This run uses the IHP SG13G2 PDK with a modified .lib file. The gates' delay, capacitance and power values were changed, so the results differ from those of the original IHP SG13G2. The other PDK files (.lef, .gds, wire RC) are unchanged.

<file path="config.mk">
export PLATFORM = ihp-sg13g2
export DESIGN_NAME = chirp_phase_gen_flat
export DESIGN_NICKNAME = d
export VERILOG_FILES = /design/src/rtl/chirp_phase_gen_pkg.sv /design/src/rtl/chirp_phase_gen_if.sv /design/src/rtl/chirp_phase_gen_freq_wrap.sv /design/src/rtl/chirp_phase_gen.sv /design/src/flat_wrapper.sv
export SDC_FILE = /design/constraint.sdc
export NUM_CORES = 1
export LEC_CHECK = 0
export ABC_AREA = 1
export BUFFER_PORTS_ARGS = -buffer_cell sg13g2_buf_2
export CAP_MARGIN = 20
export CORE_UTILIZATION = 24
export CTS_CLUSTER_SIZE = 4
export DETAILED_ROUTE_END_ITERATION = 16
export HOLD_SLACK_MARGIN = 0.03
export LIB_FILES = /design/modified/sg13g2_stdcell_typ_1p20V_25C.lib
export MAX_ROUTING_LAYER = Metal4
export PLACE_DENSITY_LB_ADDON = 0.15
export SLEW_MARGIN = 20
export SYNTH_ARGS = -nofsm -noshare
export SYNTH_HDL_FRONTEND = slang
export SYNTH_HIERARCHICAL = 1
export SYNTH_SLANG_ARGS = --single-unit
export TNS_END_PERCENT = 10
</file>
<file path="constraint.sdc">
create_clock -name clk -period 5.6 [get_ports clk]
set_clock_uncertainty 0.1 [all_clocks]
set_input_delay 0.28 -clock clk [delete_from_list [all_inputs] [get_ports clk]]
set_output_delay 0.28 -clock clk [all_outputs]
set_load 0.1 [all_outputs]
</file>
<file path="src/rtl/chirp_phase_gen_pkg.sv">
// ---------------------------------------------------------------------------
// chirp_phase_gen_pkg : shared widths, chirp type codes and FSM encoding
// Rev 1.0
// ---------------------------------------------------------------------------
`default_nettype none

package chirp_phase_gen_pkg;

   localparam int PRECISION        = 32;
   localparam int SYMBOL_PRECISION = 16;
   localparam int CHIRP_TYPE_SIZE  = 1;

   localparam logic [CHIRP_TYPE_SIZE-1:0] TYPE_UPCHIRP   = 1'b0;
   localparam logic [CHIRP_TYPE_SIZE-1:0] TYPE_DOWNCHIRP = 1'b1;

   typedef enum logic [0:0] {
      IDLE = 1'b0,
      RUN  = 1'b1
   } state_e;

endpackage

`default_nettype wire

</file>
<file path="src/rtl/chirp_phase_gen_if.sv">
// ---------------------------------------------------------------------------
// chirp_phase_gen_if : chirp descriptor valid/ready bus
// Rev 1.0
// ---------------------------------------------------------------------------
`default_nettype none

interface chirp_phase_gen_if
   import chirp_phase_gen_pkg::*;
#(
   parameter int PREC  = PRECISION,
   parameter int CNT_W = SYMBOL_PRECISION
);
   logic                       chirp_valid;
   logic                       chirp_ready;
   logic [CHIRP_TYPE_SIZE-1:0] chirp_type;
   logic signed [PREC-1:0]     freq_init;
   logic [PREC-1:0]            freq_step;
   logic [PREC-1:0]            freq_max;
   logic [CNT_W-1:0]           chirp_len;

   modport master (
      output chirp_valid, chirp_type, freq_init, freq_step, freq_max, chirp_len,
      input  chirp_ready
   );

   modport slave (
      input  chirp_valid, chirp_type, freq_init, freq_step, freq_max, chirp_len,
      output chirp_ready
   );
endinterface

`default_nettype wire

</file>
<file path="src/rtl/chirp_phase_gen_freq_wrap.sv">
// ---------------------------------------------------------------------------
// chirp_freq_wrap : next instantaneous frequency with wrap at +/- band edge
// Rev 1.0
// ---------------------------------------------------------------------------
`default_nettype none

module chirp_freq_wrap
   import chirp_phase_gen_pkg::*;
#(
   parameter int PREC = PRECISION
) (
   input  logic [CHIRP_TYPE_SIZE-1:0] chirp_type,
   input  logic signed [PREC-1:0]     freq,
   input  logic [PREC-1:0]            freq_step,
   input  logic [PREC-1:0]            freq_max,
   output logic signed [PREC-1:0]     freq_next
);
   localparam int W = PREC + 2;

   // Two guard bits keep freq +/- step and the 2*max correction exact.
   logic signed [W-1:0] freq_ext;
   logic signed [W-1:0] step_ext;
   logic signed [W-1:0] max_ext;
   logic signed [W-1:0] sum;
   logic signed [W-1:0] wrapped;

   always_comb begin
      freq_ext = {{2{freq[PREC-1]}}, freq};
      step_ext = {2'b00, freq_step};
      max_ext  = {2'b00, freq_max};
      sum      = freq_ext;
      wrapped  = freq_ext;
      if (chirp_type == TYPE_UPCHIRP) begin
         sum     = freq_ext + step_ext;
         wrapped = (sum > max_ext) ? (sum - (max_ext <<< 1)) : sum;
      end else begin
         sum     = freq_ext - step_ext;
         wrapped = (sum < -max_ext) ? (sum + (max_ext <<< 1)) : sum;
      end
      freq_next = PREC'(wrapped);
   end
endmodule

`default_nettype wire

</file>
<file path="src/rtl/chirp_phase_gen.sv">
// ---------------------------------------------------------------------------
// chirp_phase_gen : per-sample chirp phase accumulator, phase-continuous
// Rev 1.0
// ---------------------------------------------------------------------------
`default_nettype none

module chirp_phase_gen
   import chirp_phase_gen_pkg::*;
#(
   parameter int PREC  = PRECISION,
   parameter int CNT_W = SYMBOL_PRECISION
) (
   input  logic                   clk,
   input  logic                   rst_n,
   chirp_phase_gen_if.slave       chirp,
   input  logic                   sample_en,
   output logic signed [PREC-1:0] phase_out,
   output logic                   phase_valid,
   output logic                   chirp_last,
   output logic                   busy
);
   state_e                     state_q, state_d;
   logic [CHIRP_TYPE_SIZE-1:0] type_q, type_d;
   logic signed [PREC-1:0]     freq_q, freq_d;
   logic [PREC-1:0]            step_q, step_d;
   logic [PREC-1:0]            max_q, max_d;
   logic [CNT_W-1:0]           len_q, len_d;
   logic [CNT_W-1:0]           cnt_q, cnt_d;
   logic signed [PREC-1:0]     phase_acc_q, phase_acc_d;
   logic signed [PREC-1:0]     phase_out_q, phase_out_d;
   logic                       phase_valid_q, phase_valid_d;
   logic                       chirp_last_q, chirp_last_d;
   logic signed [PREC-1:0]     freq_next;

   chirp_freq_wrap #(.PREC(PREC)) u_freq_wrap (
      .chirp_type (type_q),
      .freq       (freq_q),
      .freq_step  (step_q),
      .freq_max   (max_q),
      .freq_next  (freq_next)
   );

   assign chirp.chirp_ready = (state_q == IDLE);
   assign busy              = (state_q != IDLE);
   assign phase_out         = phase_out_q;
   assign phase_valid       = phase_valid_q;
   assign chirp_last        = chirp_last_q;

   always_comb begin
      state_d       = state_q;
      type_d        = type_q;
      freq_d        = freq_q;
      step_d        = step_q;
      max_d         = max_q;
      len_d         = len_q;
      cnt_d         = cnt_q;
      phase_acc_d   = phase_acc_q;
      phase_out_d   = phase_out_q;
      phase_valid_d = 1'b0;
      chirp_last_d  = 1'b0;
      case (state_q)
         IDLE: begin
            // phase_acc is deliberately untouched so back-to-back chirps stay continuous.
            if (chirp.chirp_valid && (chirp.chirp_len != '0)) begin
               type_d  = chirp.chirp_type;
               freq_d  = chirp.freq_init;
               step_d  = chirp.freq_step;
               max_d   = chirp.freq_max;
               len_d   = chirp.chirp_len;
               cnt_d   = '0;
               state_d = RUN;
            end
         end
         RUN: begin
            if (sample_en) begin
               phase_out_d   = phase_acc_q;
               phase_valid_d = 1'b1;
               phase_acc_d   = phase_acc_q + freq_q;
               freq_d        = freq_next;
               if (cnt_q == len_q - CNT_W'(1)) begin
                  chirp_last_d = 1'b1;
                  cnt_d        = '0;
                  state_d      = IDLE;
               end else begin
                  cnt_d = cnt_q + CNT_W'(1);
               end
            end
         end
         default: state_d = IDLE;
      endcase
   end

   always_ff @(posedge clk or negedge rst_n) begin
      if (!rst_n) begin
         state_q       <= IDLE;
         type_q        <= TYPE_UPCHIRP;
         freq_q        <= '0;
         step_q        <= '0;
         max_q         <= '0;
         len_q         <= '0;
         cnt_q         <= '0;
         phase_acc_q   <= '0;
         phase_out_q   <= '0;
         phase_valid_q <= 1'b0;
         chirp_last_q  <= 1'b0;
      end else begin
         state_q       <= state_d;
         type_q        <= type_d;
         freq_q        <= freq_d;
         step_q        <= step_d;
         max_q         <= max_d;
         len_q         <= len_d;
         cnt_q         <= cnt_d;
         phase_acc_q   <= phase_acc_d;
         phase_out_q   <= phase_out_d;
         phase_valid_q <= phase_valid_d;
         chirp_last_q  <= chirp_last_d;
      end
   end
endmodule

`default_nettype wire

</file>
<file path="src/flat_wrapper.sv">
// flat-port wrapper written by rule: the top's interface ports become plain ports
module chirp_phase_gen_flat import chirp_phase_gen_pkg::*;
#(
   parameter int PREC  = PRECISION,
   parameter int CNT_W = SYMBOL_PRECISION
)
  (clk, rst_n, sample_en, phase_out, phase_valid, chirp_last, busy, chirp_chirp_valid, chirp_chirp_type, chirp_freq_init, chirp_freq_step, chirp_freq_max, chirp_chirp_len, chirp_chirp_ready);
  chirp_phase_gen_if #(.PREC(PREC), .CNT_W(CNT_W)) chirp_i ();
  input  logic clk;
  input  logic rst_n;
  input  logic sample_en;
  output logic signed [PREC-1:0] phase_out;
  output logic phase_valid;
  output logic chirp_last;
  output logic busy;
  input wire logic [$bits(chirp_i.chirp_valid)-1:0] chirp_chirp_valid;
  input wire logic [$bits(chirp_i.chirp_type)-1:0] chirp_chirp_type;
  input wire logic [$bits(chirp_i.freq_init)-1:0] chirp_freq_init;
  input wire logic [$bits(chirp_i.freq_step)-1:0] chirp_freq_step;
  input wire logic [$bits(chirp_i.freq_max)-1:0] chirp_freq_max;
  input wire logic [$bits(chirp_i.chirp_len)-1:0] chirp_chirp_len;
  output wire logic [$bits(chirp_i.chirp_ready)-1:0] chirp_chirp_ready;
  assign chirp_i.chirp_valid = chirp_chirp_valid;
  assign chirp_i.chirp_type = chirp_chirp_type;
  assign chirp_i.freq_init = chirp_freq_init;
  assign chirp_i.freq_step = chirp_freq_step;
  assign chirp_i.freq_max = chirp_freq_max;
  assign chirp_i.chirp_len = chirp_chirp_len;
  assign chirp_chirp_ready = chirp_i.chirp_ready;
  chirp_phase_gen #(.PREC(PREC), .CNT_W(CNT_W)) u_core (.clk(clk), .rst_n(rst_n), .chirp(chirp_i), .sample_en(sample_en), .phase_out(phase_out), .phase_valid(phase_valid), .chirp_last(chirp_last), .busy(busy));
endmodule
</file>
<file path="ihp-sg13g2_excerpts/config.mk">
# From ihp-sg13g2/config.mk (excerpt)
# The design's config.mk overrides what is set with ?=.
export DONT_USE_CELLS += \
sg13g2_lgcp_1 \
sg13g2_sighold \
sg13g2_slgcp_1 \
sg13g2_dfrbp_2
export IO_PLACER_V ?= Metal2
export IO_PLACER_H ?= Metal3
export CORE_MARGIN ?= 17.5
export PLACE_DENSITY ?= 0.65
export MIN_ROUTING_LAYER    ?= Metal2
export MAX_ROUTING_LAYER    ?= Metal5
</file>
<file path="ihp-sg13g2_excerpts/tech.lef">
# From ihp-sg13g2/lef/sg13g2_tech.lef (excerpt)
LAYER Metal1
  TYPE ROUTING ;
  DIRECTION HORIZONTAL ;
  PITCH 0.42 ;
  WIDTH 0.16 ;
END Metal1
LAYER Metal2
  TYPE ROUTING ;
  DIRECTION VERTICAL ;
  PITCH 0.48 ;
  WIDTH 0.20 ;
END Metal2
LAYER Metal3
  TYPE ROUTING ;
  DIRECTION HORIZONTAL ;
  PITCH 0.42 ;
  WIDTH 0.20 ;
END Metal3
LAYER Metal4
  TYPE ROUTING ;
  DIRECTION VERTICAL ;
  PITCH 0.48 ;
  WIDTH 0.20 ;
END Metal4
LAYER Metal5
  TYPE ROUTING ;
  DIRECTION HORIZONTAL ;
  PITCH 0.42 ;
  WIDTH 0.20 ;
END Metal5
# From ihp-sg13g2/lef/sg13g2_stdcell.lef (excerpt)
SITE CoreSite
  CLASS CORE ;
  SIZE 0.48 BY 3.78 ;
END CoreSite
</file>
<file path="ihp-sg13g2_excerpts/setRC.tcl">
# From ihp-sg13g2/setRC.tcl (excerpt)
# kohm/um and pF/um, for estimates until the routed wires are extracted.
set_layer_rc -layer Metal2 -resistance 2.53519E-03 -capacitance 1.69121E-04
set_layer_rc -layer Metal3 -resistance 1.54329E-03 -capacitance 1.82832E-04
set_layer_rc -layer Metal4 -resistance 6.31424E-04 -capacitance 1.66454E-04
set_layer_rc -layer Metal5 -resistance 6.84051E-04 -capacitance 8.57431E-05
set_wire_rc -signal -resistance 2.07259E-03 -capacitance 1.73072E-04
set_wire_rc -clock -resistance 2.48603E-03 -capacitance 1.44812E-04
</file>
<file path="ihp-sg13g2_excerpts/modified/cells.lib">
/* Modified .lib (not the original IHP SG13G2 values) */
/* An excerpt, not the whole library; the values are the modified ones that the flow read. Cells:
   for some kinds of gate, the type with the most instances after synthesis of run 1. It also covers
   part of the worst setup path after layout of run 1. Delay tables are given for some arcs of that
   path, cut to the rows and columns near its slews and loads. Of an arc's conditions, only those
   that set its delay on the path are kept. The other tables are samples, cut to their first index
   points. Everything else is left out. */
/* /design/modified/sg13g2_stdcell_typ_1p20V_25C.lib (modified) */
library (sg13g2_stdcell_typ_1p20V_25C) {
  delay_model : table_lookup;
  capacitive_load_unit (1,pf);
  leakage_power_unit : "1pW";
  time_unit : "1ns";
  voltage_unit : "1V";
  nom_voltage : 1.2;
  power_lut_template (POWER_7x7ds1) {
    variable_1 : input_transition_time;
    variable_2 : total_output_net_capacitance;
  }
  lu_table_template (TIMING_DELAY_7x7ds1) {
    variable_1 : input_net_transition;
    variable_2 : total_output_net_capacitance;
  }
  power_lut_template (passive_POWER_7x1ds1) {
    variable_1 : input_transition_time;
  }
  cell (sg13g2_a21oi_1) {
    area : 9.072;
    cell_leakage_power : 64.1071;
    pin (Y) {
      direction : "output";
      function : "!((A1*A2)+B1)";
      max_capacitance : 0.3;
      timing () {
        related_pin : "B1";
        timing_sense : negative_unate;
        timing_type : combinational;
        when : "(A1 * !A2)";
        cell_fall (TIMING_DELAY_7x7ds1) {
          index_1 ("0.0186, 0.0966");
          index_2 ("0.001, 0.0234, 0.039");
          values ( \
            "0.0173637, 0.0579954, 0.0850824", \
            "0.0343578, 0.0940079, 0.12346" \
          );
        }
      }
    }
    pin (A1) {
      direction : "input";
      capacitance : 0.00286322;
      rise_capacitance : 0.00283662;
      fall_capacitance : 0.00288982;
    }
    pin (A2) {
      direction : "input";
      capacitance : 0.00289702;
      rise_capacitance : 0.00294103;
      fall_capacitance : 0.002853;
    }
    pin (B1) {
      direction : "input";
      capacitance : 0.00273438;
      rise_capacitance : 0.00280136;
      fall_capacitance : 0.0026674;
    }
  }
  cell (sg13g2_and2_1) {
    area : 9.072;
    cell_leakage_power : 89.4465;
    pin (X) {
      direction : "output";
      function : "(A*B)";
      max_capacitance : 0.3;
      timing () {
        related_pin : "A";
        timing_sense : positive_unate;
        timing_type : combinational;
        cell_rise (TIMING_DELAY_7x7ds1) {
          index_1 ("0.0186, 0.0966, 0.174");
          index_2 ("0.001, 0.0234");
          values ( \
            "0.0636456, 0.129679", \
            "0.0945477, 0.161515", \
            "0.114827, 0.182587" \
          );
        }
      }
    }
    pin (A) {
      direction : "input";
      capacitance : 0.00256799;
      rise_capacitance : 0.00256981;
      fall_capacitance : 0.00256615;
    }
    pin (B) {
      direction : "input";
      capacitance : 0.00256148;
      rise_capacitance : 0.00261539;
      fall_capacitance : 0.00250757;
    }
  }
  cell (sg13g2_buf_1) {
    area : 7.2576;
    cell_leakage_power : 60.6744;
    pin (X) {
      direction : "output";
      function : "A";
      max_capacitance : 0.3;
      timing () {
        related_pin : "A";
        timing_sense : positive_unate;
        timing_type : combinational;
        cell_rise (TIMING_DELAY_7x7ds1) {
          index_1 ("0.0186, 0.0966, 0.174, 0.3294");
          index_2 ("0.0234, 0.039, 0.0648, 0.108");
          values ( \
            "0.0968646, 0.133468, 0.193888, 0.294814", \
            "0.125352, 0.162015, 0.22234, 0.32342", \
            "0.143454, 0.180048, 0.240474, 0.34142", \
            "0.170271, 0.206796, 0.266949, 0.367776" \
          );
        }
      }
    }
    pin (A) {
      direction : "input";
      capacitance : 0.00174281;
      rise_capacitance : 0.0017654;
      fall_capacitance : 0.00172022;
    }
  }
  cell (sg13g2_dfrbpq_1) {
    area : 48.9888;
    cell_leakage_power : 219.522;
    pin (Q) {
      direction : "output";
      function : "IQ";
      max_capacitance : 0.3;
      timing () {
        related_pin : "CLK";
        timing_sense : non_unate;
        timing_type : rising_edge;
        cell_fall (TIMING_DELAY_7x7ds1) {
          index_1 ("0.0186, 0.0966");
          index_2 ("0.0234, 0.039");
          values ( \
            "0.119197, 0.138927", \
            "0.140706, 0.160514" \
          );
        }
      }
    }
    pin (CLK) {
      direction : "input";
      capacitance : 0.00218805;
      rise_capacitance : 0.00234579;
      fall_capacitance : 0.00200402;
      internal_power () {
        rise_power (passive_POWER_7x1ds1) {
          index_1 ("0.0186, 0.0966");
          values ( \
            "0.0152446, 0.0147115" \
          );
        }
      }
    }
    pin (D) {
      direction : "input";
      capacitance : 0.0011215;
      rise_capacitance : 0.00111353;
      fall_capacitance : 0.00112948;
    }
    pin (RESET_B) {
      direction : "input";
      capacitance : 0.00401846;
      rise_capacitance : 0.00402631;
      fall_capacitance : 0.00401192;
    }
    ff (IQ,IQN) {
      clear : "RESET_B'";
      clocked_on : "CLK";
      next_state : "D";
    }
  }
  cell (sg13g2_inv_1) {
    area : 5.4432;
    cell_leakage_power : 27.7214;
    pin (Y) {
      direction : "output";
      function : "!(A)";
      max_capacitance : 0.3;
      timing () {
        related_pin : "A";
        timing_sense : negative_unate;
        timing_type : combinational;
        cell_rise (TIMING_DELAY_7x7ds1) {
          index_1 ("0.0186, 0.0966");
          index_2 ("0.0234, 0.039");
          values ( \
            "0.0874438, 0.131981", \
            "0.1312, 0.177512" \
          );
        }
      }
    }
    pin (A) {
      direction : "input";
      capacitance : 0.00283878;
      rise_capacitance : 0.00289001;
      fall_capacitance : 0.00278755;
    }
  }
  cell (sg13g2_mux2_1) {
    area : 18.144;
    cell_leakage_power : 123.169;
    pin (X) {
      direction : "output";
      function : "(!S*A0)+(S*A1)";
      max_capacitance : 0.3;
      timing () {
        related_pin : "A0";
        timing_sense : positive_unate;
        timing_type : combinational;
        cell_rise (TIMING_DELAY_7x7ds1) {
          index_1 ("0.0186, 0.0966, 0.174");
          index_2 ("0.001, 0.0234");
          values ( \
            "0.0458799, 0.0868911", \
            "0.0665036, 0.107708", \
            "0.0805379, 0.122261" \
          );
        }
      }
    }
    pin (A0) {
      direction : "input";
      capacitance : 0.00322544;
      rise_capacitance : 0.00327469;
      fall_capacitance : 0.00317617;
    }
    pin (A1) {
      direction : "input";
      capacitance : 0.00334615;
      rise_capacitance : 0.0033952;
      fall_capacitance : 0.00329709;
    }
    pin (S) {
      direction : "input";
      capacitance : 0.00585836;
      rise_capacitance : 0.00591204;
      fall_capacitance : 0.00580467;
    }
  }
  cell (sg13g2_nand2_1) {
    area : 7.2576;
    cell_leakage_power : 38.1854;
    pin (Y) {
      direction : "output";
      function : "!(A*B)";
      max_capacitance : 0.3;
      internal_power () {
        related_pin : "B";
        rise_power (POWER_7x7ds1) {
          index_1 ("0.0186, 0.0966");
          index_2 ("0.001, 0.0234, 0.039");
          values ( \
            "0.00232096, 0.00249651, 0.00246714", \
            "0.00213945, 0.00233454, 0.00234072" \
          );
        }
      }
    }
    pin (A) {
      direction : "input";
      capacitance : 0.00259734;
      rise_capacitance : 0.00263488;
      fall_capacitance : 0.0025598;
    }
    pin (B) {
      direction : "input";
      capacitance : 0.00268031;
      rise_capacitance : 0.00278643;
      fall_capacitance : 0.00257418;
    }
  }
  cell (sg13g2_nand2_2) {
    area : 10.8864;
    pin (Y) {
      direction : "output";
      function : "!(A*B)";
      max_capacitance : 0.6;
      timing () {
        related_pin : "A";
        timing_sense : negative_unate;
        timing_type : combinational;
        cell_fall (TIMING_DELAY_7x7ds1) {
          index_1 ("0.0966, 0.174, 0.3294");
          index_2 ("0.001, 0.0468");
          values ( \
            "0.0399046, 0.139306", \
            "0.0495767, 0.168791", \
            "0.0625951, 0.215182" \
          );
        }
      }
    }
    pin (A) {
      direction : "input";
      capacitance : 0.00503246;
      rise_capacitance : 0.0051158;
      fall_capacitance : 0.00494913;
    }
    pin (B) {
      direction : "input";
      capacitance : 0.00514182;
      rise_capacitance : 0.00535708;
      fall_capacitance : 0.00492655;
    }
  }
  cell (sg13g2_nor2_1) {
    area : 7.2576;
    cell_leakage_power : 56.388;
    pin (Y) {
      direction : "output";
      function : "!(A+B)";
      max_capacitance : 0.3;
      internal_power () {
        related_pin : "B";
        rise_power (POWER_7x7ds1) {
          index_1 ("0.0186, 0.0966");
          index_2 ("0.001, 0.0234, 0.039");
          values ( \
            "0.00223291, 0.00265055, 0.00265306", \
            "0.00214952, 0.00239736, 0.00243286" \
          );
        }
      }
    }
    pin (A) {
      direction : "input";
      capacitance : 0.00291905;
      rise_capacitance : 0.00289169;
      fall_capacitance : 0.00294641;
    }
    pin (B) {
      direction : "input";
      capacitance : 0.0028023;
      rise_capacitance : 0.00287306;
      fall_capacitance : 0.00273153;
    }
  }
  cell (sg13g2_nor2_2) {
    area : 10.8864;
    pin (Y) {
      direction : "output";
      function : "!(A+B)";
      max_capacitance : 0.3;
      timing () {
        related_pin : "B";
        timing_sense : negative_unate;
        timing_type : combinational;
        cell_rise (TIMING_DELAY_7x7ds1) {
          index_1 ("0.0186, 0.0966");
          index_2 ("0.001, 0.0234, 0.039");
          values ( \
            "0.0257805, 0.0824333, 0.120329", \
            "0.0428155, 0.110591, 0.149338" \
          );
        }
      }
    }
    pin (A) {
      direction : "input";
      capacitance : 0.00557119;
      rise_capacitance : 0.0055273;
      fall_capacitance : 0.00561508;
    }
    pin (B) {
      direction : "input";
      capacitance : 0.00538015;
      rise_capacitance : 0.00552108;
      fall_capacitance : 0.00523921;
    }
  }
  cell (sg13g2_o21ai_1) {
    area : 9.072;
    cell_leakage_power : 45.5904;
    pin (Y) {
      direction : "output";
      function : "!((A1+A2)*B1)";
      max_capacitance : 0.3;
      timing () {
        related_pin : "A1";
        timing_sense : negative_unate;
        timing_type : combinational;
        cell_fall (TIMING_DELAY_7x7ds1) {
          index_1 ("0.0186, 0.0966");
          index_2 ("0.001, 0.0234");
          values ( \
            "0.0421719, 0.128659", \
            "0.0666231, 0.160665" \
          );
        }
      }
    }
    pin (A1) {
      direction : "input";
      capacitance : 0.0030344;
      rise_capacitance : 0.00311776;
      fall_capacitance : 0.00295103;
    }
    pin (A2) {
      direction : "input";
      capacitance : 0.00300654;
      rise_capacitance : 0.00317479;
      fall_capacitance : 0.00283829;
    }
    pin (B1) {
      direction : "input";
      capacitance : 0.00288867;
      rise_capacitance : 0.00296966;
      fall_capacitance : 0.00280768;
    }
  }
  cell (sg13g2_or2_1) {
    area : 9.072;
    cell_leakage_power : 40.2132;
    pin (X) {
      direction : "output";
      function : "(A+B)";
      max_capacitance : 0.3;
      timing () {
        related_pin : "A";
        timing_sense : positive_unate;
        timing_type : combinational;
        cell_rise (TIMING_DELAY_7x7ds1) {
          index_1 ("0.0186, 0.0966, 0.174");
          index_2 ("0.001, 0.0234");
          values ( \
            "0.052421, 0.113777", \
            "0.0869833, 0.148826", \
            "0.109272, 0.171924" \
          );
        }
      }
    }
    pin (A) {
      direction : "input";
      capacitance : 0.00254281;
      rise_capacitance : 0.00253308;
      fall_capacitance : 0.00255254;
    }
    pin (B) {
      direction : "input";
      capacitance : 0.00236603;
      rise_capacitance : 0.00241943;
      fall_capacitance : 0.00231263;
    }
  }
  cell (sg13g2_xnor2_1) {
    area : 14.5152;
    cell_leakage_power : 74.0115;
    pin (Y) {
      direction : "output";
      function : "!(A^B)";
      max_capacitance : 0.3;
      timing () {
        related_pin : "A";
        timing_sense : non_unate;
        timing_type : combinational;
        cell_rise (TIMING_DELAY_7x7ds1) {
          index_1 ("0.0186, 0.0966, 0.174");
          index_2 ("0.001, 0.0234");
          values ( \
            "0.0467806, 0.160317", \
            "0.0704665, 0.187981", \
            "0.0851806, 0.211876" \
          );
        }
      }
    }
    pin (A) {
      direction : "input";
      capacitance : 0.00668993;
      rise_capacitance : 0.00672943;
      fall_capacitance : 0.00665043;
    }
    pin (B) {
      direction : "input";
      capacitance : 0.00605509;
      rise_capacitance : 0.00608044;
      fall_capacitance : 0.00602974;
    }
  }
}
</file>
The following results are with the modified .lib, not the original.
Yosys cells after proc, flatten, opt, wreduce, memory -nomap -nowiden --
Cells that the tools add are included.
Operators by class: add/subtract/negate cells 8, $lt $le $gt $ge 2, equal/unequal tests 3, mux-type cells 19, bitwise gates (word level) 1, reductions and logical operators 5
Operators with widths (count):
- two-way mux 32 bit | 5
- adder 32 bit | 2
- one-hot mux 32 bit (2 select lines) | 1
- two-way mux 16 bit | 3
- adder 32 x 33 -> 34 bit | 1
- greater-than comparator 34 x 33 -> 1 bit | 1
- less-than comparator 34 bit | 1
- negation 32 -> 34 bit | 1
- subtractor 32 x 33 -> 34 bit | 1
- one-hot mux 16 bit (2 select lines) | 1
- subtractor 32 bit | 1
- adder 16 x 1 -> 16 bit (second input constant) | 1
- == test 16 bit | 1
- nonzero test 16 bit | 1
- subtractor 16 x 1 -> 16 bit (second input constant) | 1
- two-way mux 1 bit | 8
- AND reduction 2 bit | 3
- != test 2 x 1 -> 1 bit (second input constant) | 1
- != test 2 bit (second input constant) | 1
- one-hot mux 1 bit (2 select lines) | 1
- logical AND 1 bit | 1
- NOT 1 bit | 1
Word-level totals: register bits after elaboration 196, bits of input ports 117, output and inout port bits 36, word-level logic and storage cells 49

Depth between registers and ports, before layout --
Gate-level depths: netlist of run 1.
depth after elaboration 6, gate-level depth with buffers 56, mapped depth without buffers 56

By module --
The synthesis of run 1 kept the hierarchy.
By module, submodules not included:
- chirp_phase_gen | instances 1, cells an instance 995, area an instance 17380.1 µm², sequential area each 9601.8 µm²
- chirp_freq_wrap | instances 1, cells an instance 1550, area an instance 12912.0 µm², sequential area each 0.0 µm²

Least setup slack after synthesis of run 1 --
OpenSTA, ideal clock, no wires.
path type register to register, start register u_core.max_q[1], end register u_core.freq_q[29], library setup time 0.072 ns, data arrival time 2.811 ns, data required time 5.428 ns, slack 2.617 ns, cell stages (with the launch flop) 48, path buffers 3, clock period less this slack 2.983 ns, cell sequence dfrbpq_1 buf_4 nor2_2 nand2_2 nor2_2 inv_2 nor3_2 nand2_2 nor3_2 nand2_2 nor2_2 inv_2 nor2_2 inv_2 nor3_2 nand2_2 nor2_2 nand2_2 [12 not listed] nor2_2 inv_2 nor2_2 inv_2 nor3_2 nand2_2 nor2_2 xnor2_1 a21oi_1 a21oi_2 nand2_2 a21oi_2 buf_8 buf_4 nand3_1 a22oi_1 a21oi_1 o21ai_1
Between the ends: longest elaborated chain between the ends 6, elaborated cells on any way between the ends 10, those cells by class add/sub: 3; order compare: 2; mux: 5
RTL lines:
- start: declaration | line chirp_phase_gen.sv:26 | logic [PREC-1:0] max_q, max_d;
- start signal: assignment | line chirp_phase_gen.sv:111 | max_q <= max_d;
- negation 32 -> 34 bit | line chirp_phase_gen_freq_wrap.sv:38 | wrapped = (sum < -max_ext) ? (sum + (max_ext <<< 1)) : sum;
- less-than comparator 34 bit | line chirp_phase_gen_freq_wrap.sv:38
- two-way mux 32 bit | line chirp_phase_gen_freq_wrap.sv:38
- two-way mux 32 bit (*) | line chirp_phase_gen_freq_wrap.sv:33 | if (chirp_type == TYPE_UPCHIRP) begin
- named net u_core.freq_next[29] | line chirp_phase_gen.sv:33 | logic signed [PREC-1:0] freq_next;
- two-way mux 32 bit (*) | line chirp_phase_gen.sv:75 | if (sample_en) begin
- one-hot mux 32 bit (2 select lines) (*) | line chirp_phase_gen.sv:61 | case (state_q)
- end signal: assignment | line chirp_phase_gen.sv:109 | freq_q <= freq_d;
- end: declaration | line chirp_phase_gen.sv:24 | logic signed [PREC-1:0] freq_q, freq_d;
The timed path passes the listed nets; every way through them passes the cells marked *. The select of a mux whose other input is x is not followed. A chain may end at the register's enable or synchronous reset.

Worst setup path after layout of run 1 --
start register u_core.max_q[2], end register u_core.freq_q[10]
The elaborated chain is that of the path after synthesis.

The excerpt's cells in the synthesized netlist of run 1 --
Cells by type:
- nand2_1 | count 577, total area 4187.6 µm²
- nor2_1 | count 341, total area 2474.8 µm²
- inv_1 | count 288, total area 1567.6 µm²
- a21oi_1 | count 218, total area 1977.7 µm²
- dfrbpq_1 | count 196, total area 9601.8 µm²
- o21ai_1 | count 121, total area 1097.7 µm²
- xnor2_1 | count 119, total area 1727.3 µm²
- mux2_1 | count 97, total area 1760.0 µm²
- buf_1 | count 56, total area 406.4 µm²
- nor2_2 | count 26, total area 283.0 µm²
- nand2_2 | count 25, total area 272.2 µm²
- and2_1 | count 7, total area 63.5 µm²
- or2_1 | count 4, total area 36.3 µm²
- other types (21) | count 470, total area 4836.1 µm²
- all cells | count 2545, total area 30292.1 µm²

Slew, load and delay along the final worst setup path of run 1 --
With extracted wires. A load is pins plus wire; the timer also models wire resistance, so a delay can differ from the table's value at that load.
Launch: path type register to register, launch clock arrival 0.2330 ns
Arc by arc:
- dfrbpq_1 | timing arc CLK to Q, transitions rise to fall, input wire delay 0.0000 ns, slew at the input 0.0173 ns, fanout 4, output load 0.0252 pF, cell delay 0.1208 ns
- inv_1 | timing arc A to Y, transitions fall to rise, input wire delay 0.0005 ns, slew at the input 0.0473 ns, fanout 6, output load 0.0278 pF, cell delay 0.1160 ns
- nand2_2 | timing arc B to Y, transitions rise to fall, input wire delay 0.0003 ns, slew at the input 0.1228 ns, fanout 2, output load 0.0140 pF, cell delay 0.0784 ns
- nor2_2 | timing arc B to Y, transitions fall to rise, input wire delay 0.0002 ns, slew at the input 0.0508 ns, fanout 2, output load 0.0144 pF, cell delay 0.0692 ns
- inv_2 | timing arc A to Y, transitions rise to fall, input wire delay 0.0002 ns, slew at the input 0.0651 ns, fanout 2, output load 0.0124 pF, cell delay 0.0464 ns
- nor3_2 | timing arc C to Y, transitions fall to rise, input wire delay 0.0002 ns, slew at the input 0.0328 ns, fanout 3, output load 0.0193 pF, cell delay 0.1109 ns
- nand2_2 | timing arc A to Y, transitions rise to fall, input wire delay 0.0003 ns, slew at the input 0.1269 ns, fanout 3, output load 0.0187 pF, cell delay 0.0849 ns
- nor3_2 | timing arc C to Y, transitions fall to rise, input wire delay 0.0002 ns, slew at the input 0.0668 ns, fanout 3, output load 0.0209 pF, cell delay 0.1264 ns
- nand2_2 | timing arc A to Y, transitions rise to fall, input wire delay 0.0003 ns, slew at the input 0.1360 ns, fanout 2, output load 0.0128 pF, cell delay 0.0730 ns
- nor2_2 | timing arc B to Y, transitions fall to rise, input wire delay 0.0001 ns, slew at the input 0.0545 ns, fanout 2, output load 0.0155 pF, cell delay 0.0734 ns
- inv_2 | timing arc A to Y, transitions rise to fall, input wire delay 0.0002 ns, slew at the input 0.0692 ns, fanout 1, output load 0.0065 pF, cell delay 0.0382 ns
- nor2_2 | timing arc B to Y, transitions fall to rise, input wire delay 0.0000 ns, slew at the input 0.0250 ns, fanout 2, output load 0.0138 pF, cell delay 0.0601 ns
- [25 not listed]
- a21oi_1 | timing arc B1 to Y, transitions rise to fall, input wire delay 0.0000 ns, slew at the input 0.0734 ns, fanout 1, output load 0.0074 pF, cell delay 0.0447 ns
- a21oi_2 | timing arc B1 to Y, transitions fall to rise, input wire delay 0.0001 ns, slew at the input 0.0496 ns, fanout 1, output load 0.0066 pF, cell delay 0.0527 ns
- nand2_2 | timing arc B to Y, transitions rise to fall, input wire delay 0.0001 ns, slew at the input 0.0443 ns, fanout 1, output load 0.0076 pF, cell delay 0.0462 ns
- a21oi_2 | timing arc A1 to Y, transitions fall to rise, input wire delay 0.0001 ns, slew at the input 0.0298 ns, fanout 4, output load 0.0236 pF, cell delay 0.0884 ns
- buf_1 | timing arc A to X, transitions rise to rise, input wire delay 0.0007 ns, slew at the input 0.0944 ns, fanout 8, output load 0.0591 pF, cell delay 0.2074 ns
- buf_1 | timing arc A to X, transitions rise to rise, input wire delay 0.0014 ns, slew at the input 0.2057 ns, fanout 8, output load 0.0401 pF, cell delay 0.1876 ns
- buf_1 | timing arc A to X, transitions rise to rise, input wire delay 0.0001 ns, slew at the input 0.1422 ns, fanout 8, output load 0.0536 pF, cell delay 0.2051 ns
- a21oi_1 | timing arc A1 to Y, transitions rise to fall, input wire delay 0.0031 ns, slew at the input 0.1873 ns, fanout 1, output load 0.0035 pF, cell delay 0.0807 ns
- o21ai_1 | timing arc B1 to Y, transitions fall to rise, input wire delay 0.0000 ns, slew at the input 0.0538 ns, fanout 1, output load 0.0083 pF, cell delay 0.0593 ns
- nand2_1 | timing arc B to Y, transitions rise to fall, input wire delay 0.0001 ns, slew at the input 0.1163 ns, fanout 1, output load 0.0064 pF, cell delay 0.0734 ns
- a21oi_1 | timing arc A2 to Y, transitions fall to rise, input wire delay 0.0001 ns, slew at the input 0.0461 ns, fanout 1, output load 0.0041 pF, cell delay 0.0650 ns
- o21ai_1 | timing arc A1 to Y, transitions rise to fall, input wire delay 0.0000 ns, slew at the input 0.0480 ns, fanout 1, output load 0.0025 pF, cell delay 0.0574 ns
At the end point: data arrival time 4.0255 ns, data required time 5.6659 ns, slack 1.6404 ns

The following results are with the modified .lib, not the original.
==> metrics.txt, run 1 <==
# TYPE chip_impl_metric gauge
chip_impl_info{name="status",value="complete, but fails checks"} 1
chip_impl_info{name="violations",value="fanout limit"} 1
chip_impl_metric{name="grt_first_pass_wirelength",unit="mm"} 113
chip_impl_metric{name="cts-buffers-inserted",unit=""} 49
chip_impl_metric{name="first_global_vias",unit=""} 16900
chip_impl_metric{name="critical_path.max_fanout",unit=""} 8
chip_impl_info{name="layout_commonest_cell",value="nand2_1"} 1
chip_impl_metric{name="route.metal3.wl",unit="mm"} 35.1
chip_impl_info{name="critical_path_class",value="reg2reg"} 1
chip_impl_metric{name="synthCells",unit=""} 2545
chip_impl_metric{name="ios",unit=""} 153
chip_impl_metric{name="wl_metal4",unit="um"} 939
chip_impl_metric{name="ant_nets",unit=""} 0
chip_impl_metric{name="clk_pin_slew",unit="ps"} 20
chip_impl_metric{name="max_cap_viols",unit=""} 0
chip_impl_metric{name="die_area",unit="sq um"} 152000
chip_impl_metric{name="reg2reg_setup_slack",unit="ps"} 1640
chip_impl_metric{name="synth_largest_type_area_fraction",unit="%"} 31.7
chip_impl_metric{name="drt_pass1_iterations",unit=""} 5
chip_impl_metric{name="min_delay_path_depth",unit=""} 1
chip_impl_info{name="post_synth_main_area_contributors",value="dfrbpq_1, nand2_1, nor2_1"} 1
chip_impl_metric{name="die_width",unit="um"} 390
chip_impl_metric{name="grt_start_max_net_pins",unit=""} 17
chip_impl_metric{name="final-instance-count-excl-fill",unit=""} 2858
chip_impl_metric{name="final.setup.tns",unit="ps"} 0
chip_impl_metric{name="clkLatencyLatePin",unit="ps"} 240
chip_impl_metric{name="slew-limit-headroom",unit="%"} 81.3
chip_impl_metric{name="final_max_slew_viol_count",unit=""} 0
chip_impl_metric{name="grtUsageTotal",unit="%"} 8.78
chip_impl_metric{name="drt-vias-per-instance",unit=""} 5.71
chip_impl_metric{name="synthesis.area",unit="sq um"} 30300
chip_impl_metric{name="io_buffers",unit=""} 152
chip_impl_metric{name="total_leakage_power",unit="nW"} 4280
chip_impl_metric{name="std_cell_rows",unit=""} 93
chip_impl_metric{name="worst_slew_pin_slew",unit="ps"} 469
chip_impl_metric{name="placeableCoreArea",unit="sq um"} 125000
chip_impl_metric{name="global_route.overflow_total",unit=""} 0
chip_impl_info{name="path_common_cell",value="nor2_2"} 1
chip_impl_metric{name="worst_hold_slack",unit="ps"} 73.3
chip_impl_metric{name="setup-violations-final",unit=""} 0
chip_impl_info{name="layout_common_cells",value="nand2_1, nor2_1, inv_1"} 1
chip_impl_metric{name="layout-area-overhead-vs-synth",unit="%"} 16.2
chip_impl_metric{name="cts_htree_levels",unit=""} 5
chip_impl_info{name="yosysTopAreaCell",value="dfrbpq_1"} 1
chip_impl_metric{name="layout-drive-gt1-share",unit="%"} 10.2
chip_impl_metric{name="timing.critical_path.slowest_cell_delay",unit="ps"} 210
chip_impl_metric{name="max_fanout_violation_count",unit=""} 1
chip_impl_metric{name="final_critical_path_setup_slack",unit="ps"} 1640
chip_impl_metric{name="crit_required",unit="ps"} 5670
chip_impl_metric{name="timing.fmax",unit="MHz"} 253
chip_impl_info{name="yosys_most_used_dff",value="dfrbpq_1"} 1
chip_impl_info{name="worstHoldPathType",value="reg2reg"} 1
chip_impl_metric{name="yosysWarningCount",unit=""} 5
chip_impl_info{name="crit-reg2reg-launch",value="u_core/max_q[2]$_DFFE_PN0P_"} 1
chip_impl_metric{name="nNetsFinal",unit=""} 2973
chip_impl_info{name="worst_hold_path.endpoint",value="u_core/phase_out[18]$_DFFE_PN0P_"} 1
chip_impl_metric{name="die-height",unit="um"} 390
chip_impl_metric{name="cts_repair_resize_count",unit=""} 0
chip_impl_metric{name="synth_nets",unit=""} 2662
chip_impl_metric{name="hold_violations",unit=""} 0
chip_impl_info{name="unrepaired_setup_endpoints_after_global_routing",value="false"} 1
chip_impl_info{name="cts.root.buffer_cell",value="buf_16"} 1
chip_impl_metric{name="drc_markers",unit=""} 0
chip_impl_metric{name="antenna_found_initial",unit=""} 0
chip_impl_metric{name="avgRoutedWirePerCell",unit="um"} 26.0
chip_impl_info{name="critical_path.startpoint_type",value="flop"} 1
chip_impl_metric{name="route.layer.metal2.wl",unit="mm"} 38.4
chip_impl_info{name="hold_start",value="u_core/phase_out[18]$_DFFE_PN0P_"} 1
chip_impl_metric{name="yosys_register_bits",unit=""} 196
chip_impl_metric{name="longest_clk_path_bufs",unit=""} 3
chip_impl_metric{name="post-dp-hpwl",unit="mm"} 62.0
chip_impl_metric{name="critPathArrivalTime",unit="ps"} 4030
chip_impl_metric{name="reg2reg_depth",unit=""} 48
chip_impl_info{name="end_of_the_worst_register_to_register_path",value="u_core/freq_q[10]$_DFFE_PN0P_"} 1
chip_impl_metric{name="fill_cells",unit=""} 8743
chip_impl_metric{name="power_per_cell_area",unit="nW/um^2"} 278
chip_impl_metric{name="cts_sinks",unit=""} 196
chip_impl_metric{name="synth_area_per_cell",unit="sq um"} 11.9
chip_impl_metric{name="dp.cells",unit=""} 2726
chip_impl_metric{name="routed_wl",unit="mm"} 74.4
chip_impl_metric{name="post_layout_min_period",unit="ps"} 3960
chip_impl_info{name="worst_setup_path_end_kind",value="flop"} 1
chip_impl_metric{name="antenna_cells_inserted",unit=""} 0
chip_impl_metric{name="route.vias.total",unit=""} 16300
chip_impl_metric{name="gpl.final_weighted_congestion",unit=""} 0.631
chip_impl_metric{name="synth.distinct_cells",unit=""} 34
chip_impl_metric{name="starting_utilization_of_the_core_area",unit="%"} 24.3
chip_impl_metric{name="place_worst_setup_slack",unit="ps"} 1630
chip_impl_metric{name="irDropWorstVdd",unit="mV"} 9.50
chip_impl_info{name="worst_path_max_delay_cell",value="buf_1"} 1
chip_impl_metric{name="period_share",unit="%"} 70.7
chip_impl_metric{name="synth-seq-area-share",unit="%"} 31.7
chip_impl_metric{name="tap-cell-count",unit=""} 0
chip_impl_metric{name="finalPower",unit="mW"} 9.78
chip_impl_metric{name="starting_drt_drc_count",unit=""} 593
chip_impl_info{name="tritoncts",value="done"} 1
-- stage by stage --
| step | area [sq um] | util, % |
|---|---|---|
| finish | 35200 | 28.2 |
| global placement | 31600 | 25.4 |
| global route | 35200 | 28.2 |
| CTS | 35200 | 28.2 |
| floorplan | 30300 | - |
| detailed placement | 31600 | 25.4 |
-- logic make-up after synthesis --
family | after synthesis | synth area share (%)
AND/OR/NAND/NOR | 1316 | 34.6
flip-flops | 196 | 31.7
multiplexers | 98 | 5.88
XOR/XNOR | 144 | 6.90
AO/OA/AOI/OAI | 393 | 12.3
buffers and inverters | 398 | 8.62
-- power breakdown --
group,internal (mW),switching [mW]
sequential,3.34,0.241
clock,1.23,0.455
combinational,1.72,2.79
total,6.29,3.49
-- what timing repair did --
action / in CTS / in global routing
hold endpoints to repair: 83 / 0
hold buffers: 79 / 0
setup buffers: 0 / 0
-- state kept, by name, indices dropped and copies added, names as in the netlist --
signal and count:
u_core/freq_q 32, u_core/chirp_last 1, u_core/phase_valid 1, u_core/cnt_q 16, u_core/phase_acc_q 32, u_core/type_q 1, u_core/phase_out 32, u_core/busy 1
u_core/len_q 16, u_core/max_q 32, u_core/step_q 32
-- routing by layer --
layer	global-route usage [%]	vias up	share of wire, %
Metal2	14.7	7280	52
Metal1	-	8883	-
Metal3	11.1	154	47
Metal5	-	-	0
Metal4	0	0	1.3
-- cell usage after synthesis, types with 7 or more instances --
| cell | number |
|---|---|
| nand2_1 | 577 |
| nor2_1 | 341 |
| inv_1 | 288 |
| a21oi_1 | 218 |
| dfrbpq_1 | 196 |
| nand3_1 | 152 |
| o21ai_1 | 121 |
| xnor2_1 | 119 |
| mux2_1 | 97 |
| nor2b_1 | 86 |
| buf_1 | 56 |
| nand2b_1 | 47 |
| a22oi_1 | 29 |
| nor2_2 | 26 |
| nand2_2 | 25 |
| xor2_1 | 25 |
| inv_2 | 21 |
| a21o_1 | 20 |
| nor3_1 | 16 |
| buf_2 | 12 |
| nand3b_1 | 11 |
| buf_4 | 9 |
| buf_8 | 9 |
| nand4_1 | 9 |
| and2_1 | 7 |
| nor3_2 | 7 |
-- how the worst max path moves through the flow --
| stage | start | end | slack (ps) |
|---|---|---|---|
| floorplan | u_core/max_q[1]$_DFFE_PN0P_ | u_core/freq_q[29]$_DFFE_PN0P_ | 2620 |
| global placement | u_core/max_q[2]$_DFFE_PN0P_ | u_core/freq_q[10]$_DFFE_PN0P_ | 1630 |
| detailed placement | u_core/max_q[2]$_DFFE_PN0P_ | u_core/freq_q[10]$_DFFE_PN0P_ | 1630 |
| CTS | u_core/max_q[2]$_DFFE_PN0P_ | u_core/freq_q[16]$_DFFE_PN0P_ | 1590 |
| global route | u_core/freq_q[2]$_DFFE_PN0P_ | u_core/freq_q[10]$_DFFE_PN0P_ | 1130 |
| finish | u_core/max_q[2]$_DFFE_PN0P_ | u_core/freq_q[10]$_DFFE_PN0P_ | 1640 |
-- worst max-delay path: cells and delay by family (launching register included) --
family	cells	cell delay, ps
xor gates and xnor gates	1	80
AOI/OAI and AO/OA	7	450
and+or+nand+nor	26	2020
buffers and inverters	14	1140
DFF	1	120
-- cell type report --
class | instances | area [sq um] | share of cell area (%)
Clock buffer | 53 | 2260 | 6.42
Inverter | 312 | 1750 | 4.98
Multi-Input combinational cell | 1951 | 18100 | 51.4
Sequential cell | 196 | 9600 | 27.3
Timing Repair Buffer | 346 | 3500 | 9.95
No activity file was read; power rests on OpenSTA's default activity.
==> run 2: changes to the inputs <==
Settings changed: ABC_AREA 1 to 0.
Clock period 5.6 ns to 4 ns, I/O delays scaled along.
The following results are with the modified .lib, not the original.
==> run 2 against run 1 <==
Effect of this change:
- core utilization fell by 0.77 points
- critical path type unchanged
- sequential power rose by 48%
- flip-flop and latch count did not move
- maximum frequency rose by 5.2%
- count of clock-buffer cells in the layout did not move
- the flow still finishes with violations (fanout limit)
- highest routed layer unchanged
==> metrics.txt, run 2 <==
# TYPE chip_impl_metric gauge
chip_impl_metric{name="starting_drt_drc_count",unit=""} 1047
chip_impl_info{name="worstSetupStartpoint",value="u_core/freq_q[12]$_DFFE_PN0P_"} 1
chip_impl_metric{name="longest_clk_path_bufs",unit=""} 3
chip_impl_metric{name="drt-vias-per-instance",unit=""} 6.39
chip_impl_metric{name="layout-area-overhead-vs-synth",unit="%"} 12.8
chip_impl_metric{name="setup-violations-final",unit=""} 0
chip_impl_metric{name="total_leakage_power",unit="nW"} 5650
chip_impl_metric{name="tap-cell-count",unit=""} 0
chip_impl_metric{name="critPathArrivalTime",unit="ps"} 3840
chip_impl_metric{name="clk_pin_slew",unit="ps"} 20
chip_impl_metric{name="critical_path.max_fanout",unit=""} 8
chip_impl_metric{name="nNetsFinal",unit=""} 3620
chip_impl_info{name="cts.root.buffer_cell",value="buf_16"} 1
chip_impl_metric{name="dp.cells",unit=""} 3226
chip_impl_metric{name="min_delay_path_depth",unit=""} 2
chip_impl_info{name="worst_setup_path_end_kind",value="flop"} 1
chip_impl_metric{name="clock_power_share",unit="%"} 13.9
chip_impl_metric{name="synthesis.area",unit="sq um"} 39500
chip_impl_metric{name="synth-seq-area-share",unit="%"} 24.3
chip_impl_metric{name="swShare",unit="%"} 39.7
chip_impl_info{name="tritoncts",value="done"} 1
chip_impl_metric{name="first_global_vias",unit=""} 22800
chip_impl_metric{name="final.setup.tns",unit="ps"} 0
chip_impl_info{name="synth_common_cells",value="nand2_1, o21ai_1, nor2_1"} 1
chip_impl_metric{name="synth_largest_type_area_fraction",unit="%"} 24.3
chip_impl_metric{name="reg2reg_setup_slack",unit="ps"} 240
chip_impl_info{name="most_common_cell_in_the_netlist",value="nand2_1"} 1
chip_impl_metric{name="route.vias.total",unit=""} 22400
chip_impl_info{name="crit-reg2reg-launch",value="u_core/freq_q[12]$_DFFE_PN0P_"} 1
chip_impl_metric{name="max_fanout_violation_count",unit=""} 1
chip_impl_metric{name="timing.fmax",unit="MHz"} 266
chip_impl_metric{name="cts_sinks",unit=""} 196
chip_impl_metric{name="final_max_slew_viol_count",unit=""} 0
chip_impl_info{name="yosys_most_used_dff",value="dfrbpq_1"} 1
chip_impl_metric{name="ant_nets",unit=""} 0
chip_impl_metric{name="period_share",unit="%"} 94.1
chip_impl_metric{name="worstPathBufferInverterCount",unit=""} 2
chip_impl_info{name="status",value="complete, but fails checks"} 1
chip_impl_info{name="layout_commonest_cell",value="buf_1"} 1
chip_impl_metric{name="timing.critical_path.slowest_cell_delay",unit="ps"} 220
chip_impl_metric{name="post-dp-hpwl",unit="mm"} 92.1
chip_impl_info{name="layout_common_cells",value="buf_1, nand2_1, o21ai_1"} 1
chip_impl_metric{name="grtUsageTotal",unit="%"} 10.2
chip_impl_info{name="worstHoldPathType",value="reg2reg"} 1
chip_impl_metric{name="antenna_found_initial",unit=""} 0
chip_impl_info{name="violations",value="fanout limit"} 1
chip_impl_metric{name="die_width",unit="um"} 441
chip_impl_metric{name="fill_cells",unit=""} 11400
chip_impl_metric{name="starting_utilization_of_the_core_area",unit="%"} 24.3
chip_impl_info{name="worst_path_top_cell_family_by_delay",value="simple AND/OR/NAND/NOR gates"} 1
chip_impl_metric{name="p_seq_share",unit="%"} 30.3
chip_impl_metric{name="yosys_register_bits",unit=""} 196
chip_impl_metric{name="gpl.final_weighted_congestion",unit=""} 0.586
chip_impl_metric{name="layout-drive-gt1-share",unit="%"} 10.2
chip_impl_metric{name="synth.distinct_cells",unit=""} 42
chip_impl_metric{name="die_area",unit="sq um"} 194000
chip_impl_metric{name="routed_wl",unit="mm"} 112
chip_impl_metric{name="post_layout_min_period",unit="ps"} 3760
chip_impl_metric{name="synth_nets",unit=""} 3264
chip_impl_info{name="capturing_element_of_the_worst_setup_path",value="u_core/freq_q[1]$_DFFE_PN0P_"} 1
chip_impl_metric{name="die-height",unit="um"} 441
chip_impl_metric{name="register_area",unit="sq um"} 9610
chip_impl_info{name="critical_path.startpoint_type",value="flop"} 1
chip_impl_info{name="post_synth_main_area_contributors",value="dfrbpq_1, xnor2_1, o21ai_1"} 1
chip_impl_metric{name="power_per_cell_area",unit="nW/um^2"} 393
chip_impl_metric{name="cts-buffers-inserted",unit=""} 49
chip_impl_metric{name="drc_markers",unit=""} 0
chip_impl_metric{name="worst_hold_slack",unit="ps"} 68.7
chip_impl_info{name="yosysTopAreaCell",value="dfrbpq_1"} 1
chip_impl_metric{name="drt_pass1_iterations",unit=""} 5
chip_impl_metric{name="multi_input_area",unit="sq um"} 25400
chip_impl_metric{name="hold_violations",unit=""} 0
chip_impl_metric{name="cts_htree_levels",unit=""} 5
chip_impl_metric{name="global_route.overflow_total",unit=""} 0
chip_impl_metric{name="final-instance-count-excl-fill",unit=""} 3505
chip_impl_metric{name="clkLatencyLatePin",unit="ps"} 250
chip_impl_metric{name="irDropWorstVdd",unit="mV"} 4.77
chip_impl_metric{name="pwr-share-comb",unit="%"} 55.8
chip_impl_metric{name="worst_slew_pin_slew",unit="ps"} 521
chip_impl_info{name="end_of_the_worst_register_to_register_path",value="u_core/freq_q[1]$_DFFE_PN0P_"} 1
chip_impl_metric{name="ios",unit=""} 153
chip_impl_metric{name="synth_area_per_cell",unit="sq um"} 12.6
chip_impl_metric{name="grt_first_pass_wirelength",unit="mm"} 166
chip_impl_metric{name="yosysWarningCount",unit=""} 5
chip_impl_metric{name="slew-limit-headroom",unit="%"} 79.2
chip_impl_info{name="critical_path_class",value="reg2reg"} 1
chip_impl_metric{name="final_core_utilization",unit="%"} 27.5
chip_impl_info{name="unrepaired_setup_endpoints_after_global_routing",value="true"} 1
chip_impl_metric{name="reg2reg_depth",unit=""} 25
chip_impl_info{name="worst_path_max_delay_cell",value="nor3_2"} 1
chip_impl_metric{name="io_buffers",unit=""} 152
chip_impl_metric{name="path_depth",unit=""} 25
chip_impl_metric{name="total_switching_power",unit="mW"} 6.95
chip_impl_metric{name="crit_required",unit="ps"} 4070
chip_impl_metric{name="max_cap_viols",unit=""} 0
chip_impl_metric{name="synthCells",unit=""} 3147
chip_impl_metric{name="avgRoutedWirePerCell",unit="um"} 32.1
chip_impl_metric{name="std_cell_rows",unit=""} 106
chip_impl_metric{name="cell_internal_pwr",unit="mW"} 10.5
chip_impl_metric{name="grt_start_max_net_pins",unit=""} 17
chip_impl_metric{name="placeableCoreArea",unit="sq um"} 162000
chip_impl_metric{name="antenna_cells_inserted",unit=""} 0
chip_impl_info{name="path_common_cell",value="a221oi_1"} 1
## run 2: changes by cell type in the layout (fill, tap and decap cells not counted), moves of 51 or more
cell and delta:
a221oi_1 +99, and2_1 +71, buf_1 +249, buf_2 +67, inv_1 -163, nand2_1 -274, nor2_1 -51, nor3_1 +61
o21ai_1 +177, xnor2_1 +119
## run 2: worst min path at each step
stage	from	endpoint	slack, ps
floorplan	u_core/cnt_q[9]$_DFFE_PN0P_	u_core/cnt_q[9]$_DFFE_PN0P_	60
finish	u_core/phase_out[18]$_DFFE_PN0P_	u_core/phase_out[18]$_DFFE_PN0P_	70
detailed placement	u_core/phase_out[13]$_DFFE_PN0P_	u_core/phase_out[13]$_DFFE_PN0P_	70
global route	u_core/phase_out[27]$_DFFE_PN0P_	u_core/phase_out[27]$_DFFE_PN0P_	80
global placement	u_core/phase_out[20]$_DFFE_PN0P_	u_core/phase_out[20]$_DFFE_PN0P_	70
CTS	chirp_freq_init[26]	u_core/freq_q[26]$_DFFE_PN0P_	40
## run 2: power groups by stage
stage | logic, mW | registers (mW) | clock network, mW
final | 9.76 | 5.30 | 2.43
after global routing | 10.8 | 5.40 | 2.56
after CTS | 9.44 | 5.32 | 2.47
after detailed placement | 9.31 | 5.34 | 0
after global placement | 9.37 | 5.34 | 0
after floorplan | 7.35 | 5.45 | 0
## run 2: area by class of cell
| cell class | instances | share of cell area, % |
|---|---|---|
| sequential | 196 | 21.6 |
| timing repair buffer | 703 | 14.8 |
| multi-input combinational | 2421 | 57.0 |
| clock buffer | 53 | 5.07 |
| inverter | 132 | 1.64 |
## run 2: worst reg2reg max path: stages (launching register included)
cell and delay [ps]:
dfrbpq_1 170, xnor2_1 120, nor2_1 120, nand3_1 140, nor3_2 220, or3_1 170, buf_1 80, xnor2_1 210
or2_1 150, o21ai_1 50, or2_1 150, a21o_1 100, or4_1 170, a221oi_1 170, nor4_1 60, or3_1 180
a22oi_1 140, o21ai_1 100, a221oi_1 130, and2_2 160, buf_2 150, or2_1 110, a221oi_1 60, a22oi_1 220
a221oi_1 130, a21oi_2 110
## run 2: what timing repair did
item,in CTS,in global routing
pin swaps,4,80
resized for setup,0,63
setup endpoints to repair,2,31
setup buffers,6,107
endpoints found under the hold margin,112,3
hold buffers,110,3
## run 2: layer usage
metal | global-route usage, % | wire [um] | vias to the layer above
Metal1 | - | - | 11600
Metal2 | 15.7 | 52700 | 10500
Metal3 | 13.9 | 57600 | 319
Metal4 | 0 | 2200 | 0
Metal5 | - | 0 | -
## run 2: cells by family (layout without fill, tap and decap cells)
| family | Yosys count | in the layout | share of synthesized area [%] |
|---|---|---|---|
| and+or+nand+nor | 1266 | 1266 | 28.3 |
| buffers and inverters | 530 | 888 | 11.9 |
| DFF | 196 | 196 | 24.3 |
| muxes | 117 | 117 | 5.38 |
| xor gates and xnor gates | 295 | 295 | 10.8 |
| AOI/OAI and AO/OA | 743 | 743 | 19.3 |
## run 2: metrics by stage
| stage | total power, mW | setup WS, ps | instance area (sq um) |
|---|---|---|---|
| 6_report | 17.5 | 236 | 44600 |
| 5_1_grt | 18.8 | -31.0 | 44600 |
| 4_1_cts | 17.2 | 12.0 | 43400 |
| 3_5_place_dp | 14.6 | -12.9 | 39300 |
| 3_3_place_gp | 14.7 | -14.8 | 39300 |
| 2_1_floorplan | 12.8 | 754 | 39500 |
==> run 3: changes to the inputs <==
Settings changed: ABC_AREA 0 to 1.
The following results are with the modified .lib, not the original.
==> run 3 against run 2 <==
Effect of this change:
- the run still ends with fanout limit unresolved
- design area is 20% lower
- sequential power is 5.7% lower
- clock power is 2% lower
- via count is 27% lower
- first-iteration DRC count is 43% lower
- setup slack better by 180 ps
- core utilization is 1.2 points higher
==> metrics.txt, run 3 (synthesized netlist as in run 1, its figures left out) <==
# TYPE chip_impl_metric gauge
chip_impl_metric{name="global_route.overflow_total",unit=""} 0
chip_impl_metric{name="register_area",unit="sq um"} 9600
chip_impl_metric{name="grt_first_pass_wirelength",unit="mm"} 114
chip_impl_metric{name="clk_pin_slew",unit="ps"} 20
chip_impl_metric{name="drc_markers",unit=""} 0
chip_impl_metric{name="power_per_cell_area",unit="nW/um^2"} 386
chip_impl_metric{name="period_share",unit="%"} 89.5
chip_impl_metric{name="cts_htree_levels",unit=""} 5
chip_impl_metric{name="gpl.final_weighted_congestion",unit=""} 0.632
chip_impl_metric{name="critPathArrivalTime",unit="ps"} 3640
chip_impl_metric{name="nNetsFinal",unit=""} 3021
chip_impl_metric{name="die_area",unit="sq um"} 152000
chip_impl_metric{name="timing.critical_path.slowest_cell_delay",unit="ps"} 140
chip_impl_metric{name="timing.fmax",unit="MHz"} 279
chip_impl_metric{name="die-height",unit="um"} 390
chip_impl_metric{name="fill_cells",unit=""} 8707
chip_impl_info{name="violations",value="fanout limit"} 1
chip_impl_info{name="layout_common_cells",value="nand2_1, nor2_1, inv_1"} 1
chip_impl_metric{name="post-dp-hpwl",unit="mm"} 62.3
chip_impl_info{name="cts.root.buffer_cell",value="buf_16"} 1
chip_impl_metric{name="detailed_place.area",unit="sq um"} 31700
chip_impl_info{name="worstSetupStartpoint",value="u_core/max_q[1]$_DFFE_PN0P_"} 1
chip_impl_metric{name="die_width",unit="um"} 390
chip_impl_metric{name="dp.cells",unit=""} 2738
chip_impl_metric{name="first_global_vias",unit=""} 17300
chip_impl_info{name="status",value="complete, but fails checks"} 1
chip_impl_metric{name="multi_input_area",unit="sq um"} 18100
chip_impl_metric{name="placeableCoreArea",unit="sq um"} 125000
chip_impl_metric{name="antenna_cells_inserted",unit=""} 0
chip_impl_info{name="hold_start",value="u_core/phase_out[28]$_DFFE_PN0P_"} 1
chip_impl_info{name="path_common_cell",value="nor2_2"} 1
chip_impl_metric{name="layout-drive-gt1-share",unit="%"} 10.6
chip_impl_metric{name="avgRoutedWirePerCell",unit="um"} 25.7
chip_impl_metric{name="starting_drt_drc_count",unit=""} 594
chip_impl_metric{name="irDropWorstVdd",unit="mV"} 15.2
chip_impl_metric{name="final-instance-count-excl-fill",unit=""} 2906
chip_impl_info{name="worst_path_top_cell_family_by_delay",value="simple AND/OR/NAND/NOR gates"} 1
chip_impl_metric{name="max_cap_viols",unit=""} 0
chip_impl_metric{name="drt_pass1_iterations",unit=""} 5
chip_impl_metric{name="max_fanout_violation_count",unit=""} 1
chip_impl_info{name="crit-reg2reg-launch",value="u_core/max_q[1]$_DFFE_PN0P_"} 1
chip_impl_metric{name="worst_hold_slack",unit="ps"} 73.6
chip_impl_info{name="worst_path_max_delay_cell",value="a21oi_2"} 1
chip_impl_metric{name="critical_path.max_fanout",unit=""} 7
chip_impl_metric{name="design_area",unit="sq um"} 35800
chip_impl_metric{name="tap-cell-count",unit=""} 0
chip_impl_metric{name="crit_required",unit="ps"} 4060
chip_impl_metric{name="layout-area-overhead-vs-synth",unit="%"} 18.1
chip_impl_metric{name="worstPathBufferInverterCount",unit=""} 12
chip_impl_metric{name="post_layout_min_period",unit="ps"} 3580
chip_impl_metric{name="route.vias.total",unit=""} 16400
chip_impl_metric{name="ios",unit=""} 153
chip_impl_info{name="worst_setup_path_end_kind",value="flop"} 1
chip_impl_metric{name="routed_wl",unit="mm"} 74.7
chip_impl_metric{name="final_critical_path_setup_slack",unit="ps"} 420
chip_impl_metric{name="antenna_found_initial",unit=""} 0
chip_impl_info{name="layout_commonest_cell",value="nand2_1"} 1
chip_impl_metric{name="place_worst_setup_slack",unit="ps"} 221
chip_impl_metric{name="grtUsageTotal",unit="%"} 8.81
chip_impl_metric{name="setup-violations-final",unit=""} 0
chip_impl_info{name="critical_path_class",value="reg2reg"} 1
chip_impl_metric{name="io_buffers",unit=""} 152
chip_impl_info{name="critical_path.startpoint_type",value="flop"} 1
chip_impl_metric{name="longest_clk_path_bufs",unit=""} 3
chip_impl_metric{name="worst_slew_pin_slew",unit="ps"} 494
chip_impl_metric{name="hold_violations",unit=""} 0
chip_impl_metric{name="slew-limit-headroom",unit="%"} 80.3
chip_impl_metric{name="drt-vias-per-instance",unit=""} 5.65
chip_impl_metric{name="cts-buffers-inserted",unit=""} 49
chip_impl_metric{name="ant_nets",unit=""} 0
chip_impl_metric{name="grt_start_max_net_pins",unit=""} 17
chip_impl_info{name="tritoncts",value="done"} 1
chip_impl_metric{name="final_max_slew_viol_count",unit=""} 0
chip_impl_metric{name="total_leakage_power",unit="nW"} 4260
chip_impl_metric{name="starting_utilization_of_the_core_area",unit="%"} 24.3
chip_impl_metric{name="std_cell_rows",unit=""} 93
chip_impl_metric{name="clkLatencyLatePin",unit="ps"} 240
chip_impl_info{name="worstHoldPathType",value="reg2reg"} 1
chip_impl_metric{name="cts_sinks",unit=""} 196
[run 3: metal layers]
| metal | vias to the layer above | GRT usage [%] | wire, um |
|---|---|---|---|
| Metal4 | 0 | 0.0496 | 977 |
| Metal1 | 8985 | - | - |
| Metal3 | 160 | 11.1 | 35100 |
| Metal2 | 7271 | 14.6 | 38600 |
| Metal5 | - | - | 0 |
[run 3: path summary, 6_finish.rpt]
path | slack, ps | depth (start not counted) | to
worst max register to register | 420 | 46 | u_core/freq_q[26]$_DFFE_PN0P_
max in group asynchronous | 2540 | 7 | u_core/max_q[13]$_DFFE_PN0P_
worst min-delay path | 70 | 1 | u_core/phase_out[28]$_DFFE_PN0P_
min in group asynchronous | 300 | 2 | u_core/len_q[1]$_DFFE_PN0P_
worst min register to register | 70 | 1 | u_core/phase_out[28]$_DFFE_PN0P_
worst max-delay path | 420 | 46 | u_core/freq_q[26]$_DFFE_PN0P_
[run 3: repair_timing]
item                                   in CTS  in global routing
hold buffers                               98                  0
endpoints found under the hold margin     101                  0
setup endpoints to repair                   0                 30
setup buffers                               0                 17
gates resized for setup                     0                 15
[run 3: worst reg2reg max path, delay by kind of cell (launching register included)]
family          cells  stage delay [ps]
simple gates       27             2120
compound gates      6              510
xor+xnor            1               90
buf+inv            12              590
flops               1              130
[run 3: through the flow]
stage	setup TNS (ps)	total power, mW	util [%]
2_1_floorplan	0	9.91	-
6_report	0	13.8	28.7
3_3_place_gp	0	11.3	25.5
4_1_cts	0	13.8	28.5
3_5_place_dp	0	11.3	25.5
5_1_grt	-20.8	14.8	28.7
[run 3: final cells by class]
class / instances / area share (%)
Sequential cell: 196 / 26.8
Inverter: 312 / 4.90
Timing Repair Buffer: 394 / 11.4
Multi-Input combinational cell: 1951 / 50.6
Clock buffer: 53 / 6.31
[run 3: report_power, final]
part / switching, mW / internal (mW)
sequential: 0.333 / 4.67
clock: 0.647 / 1.72
combinational: 3.92 / 2.52
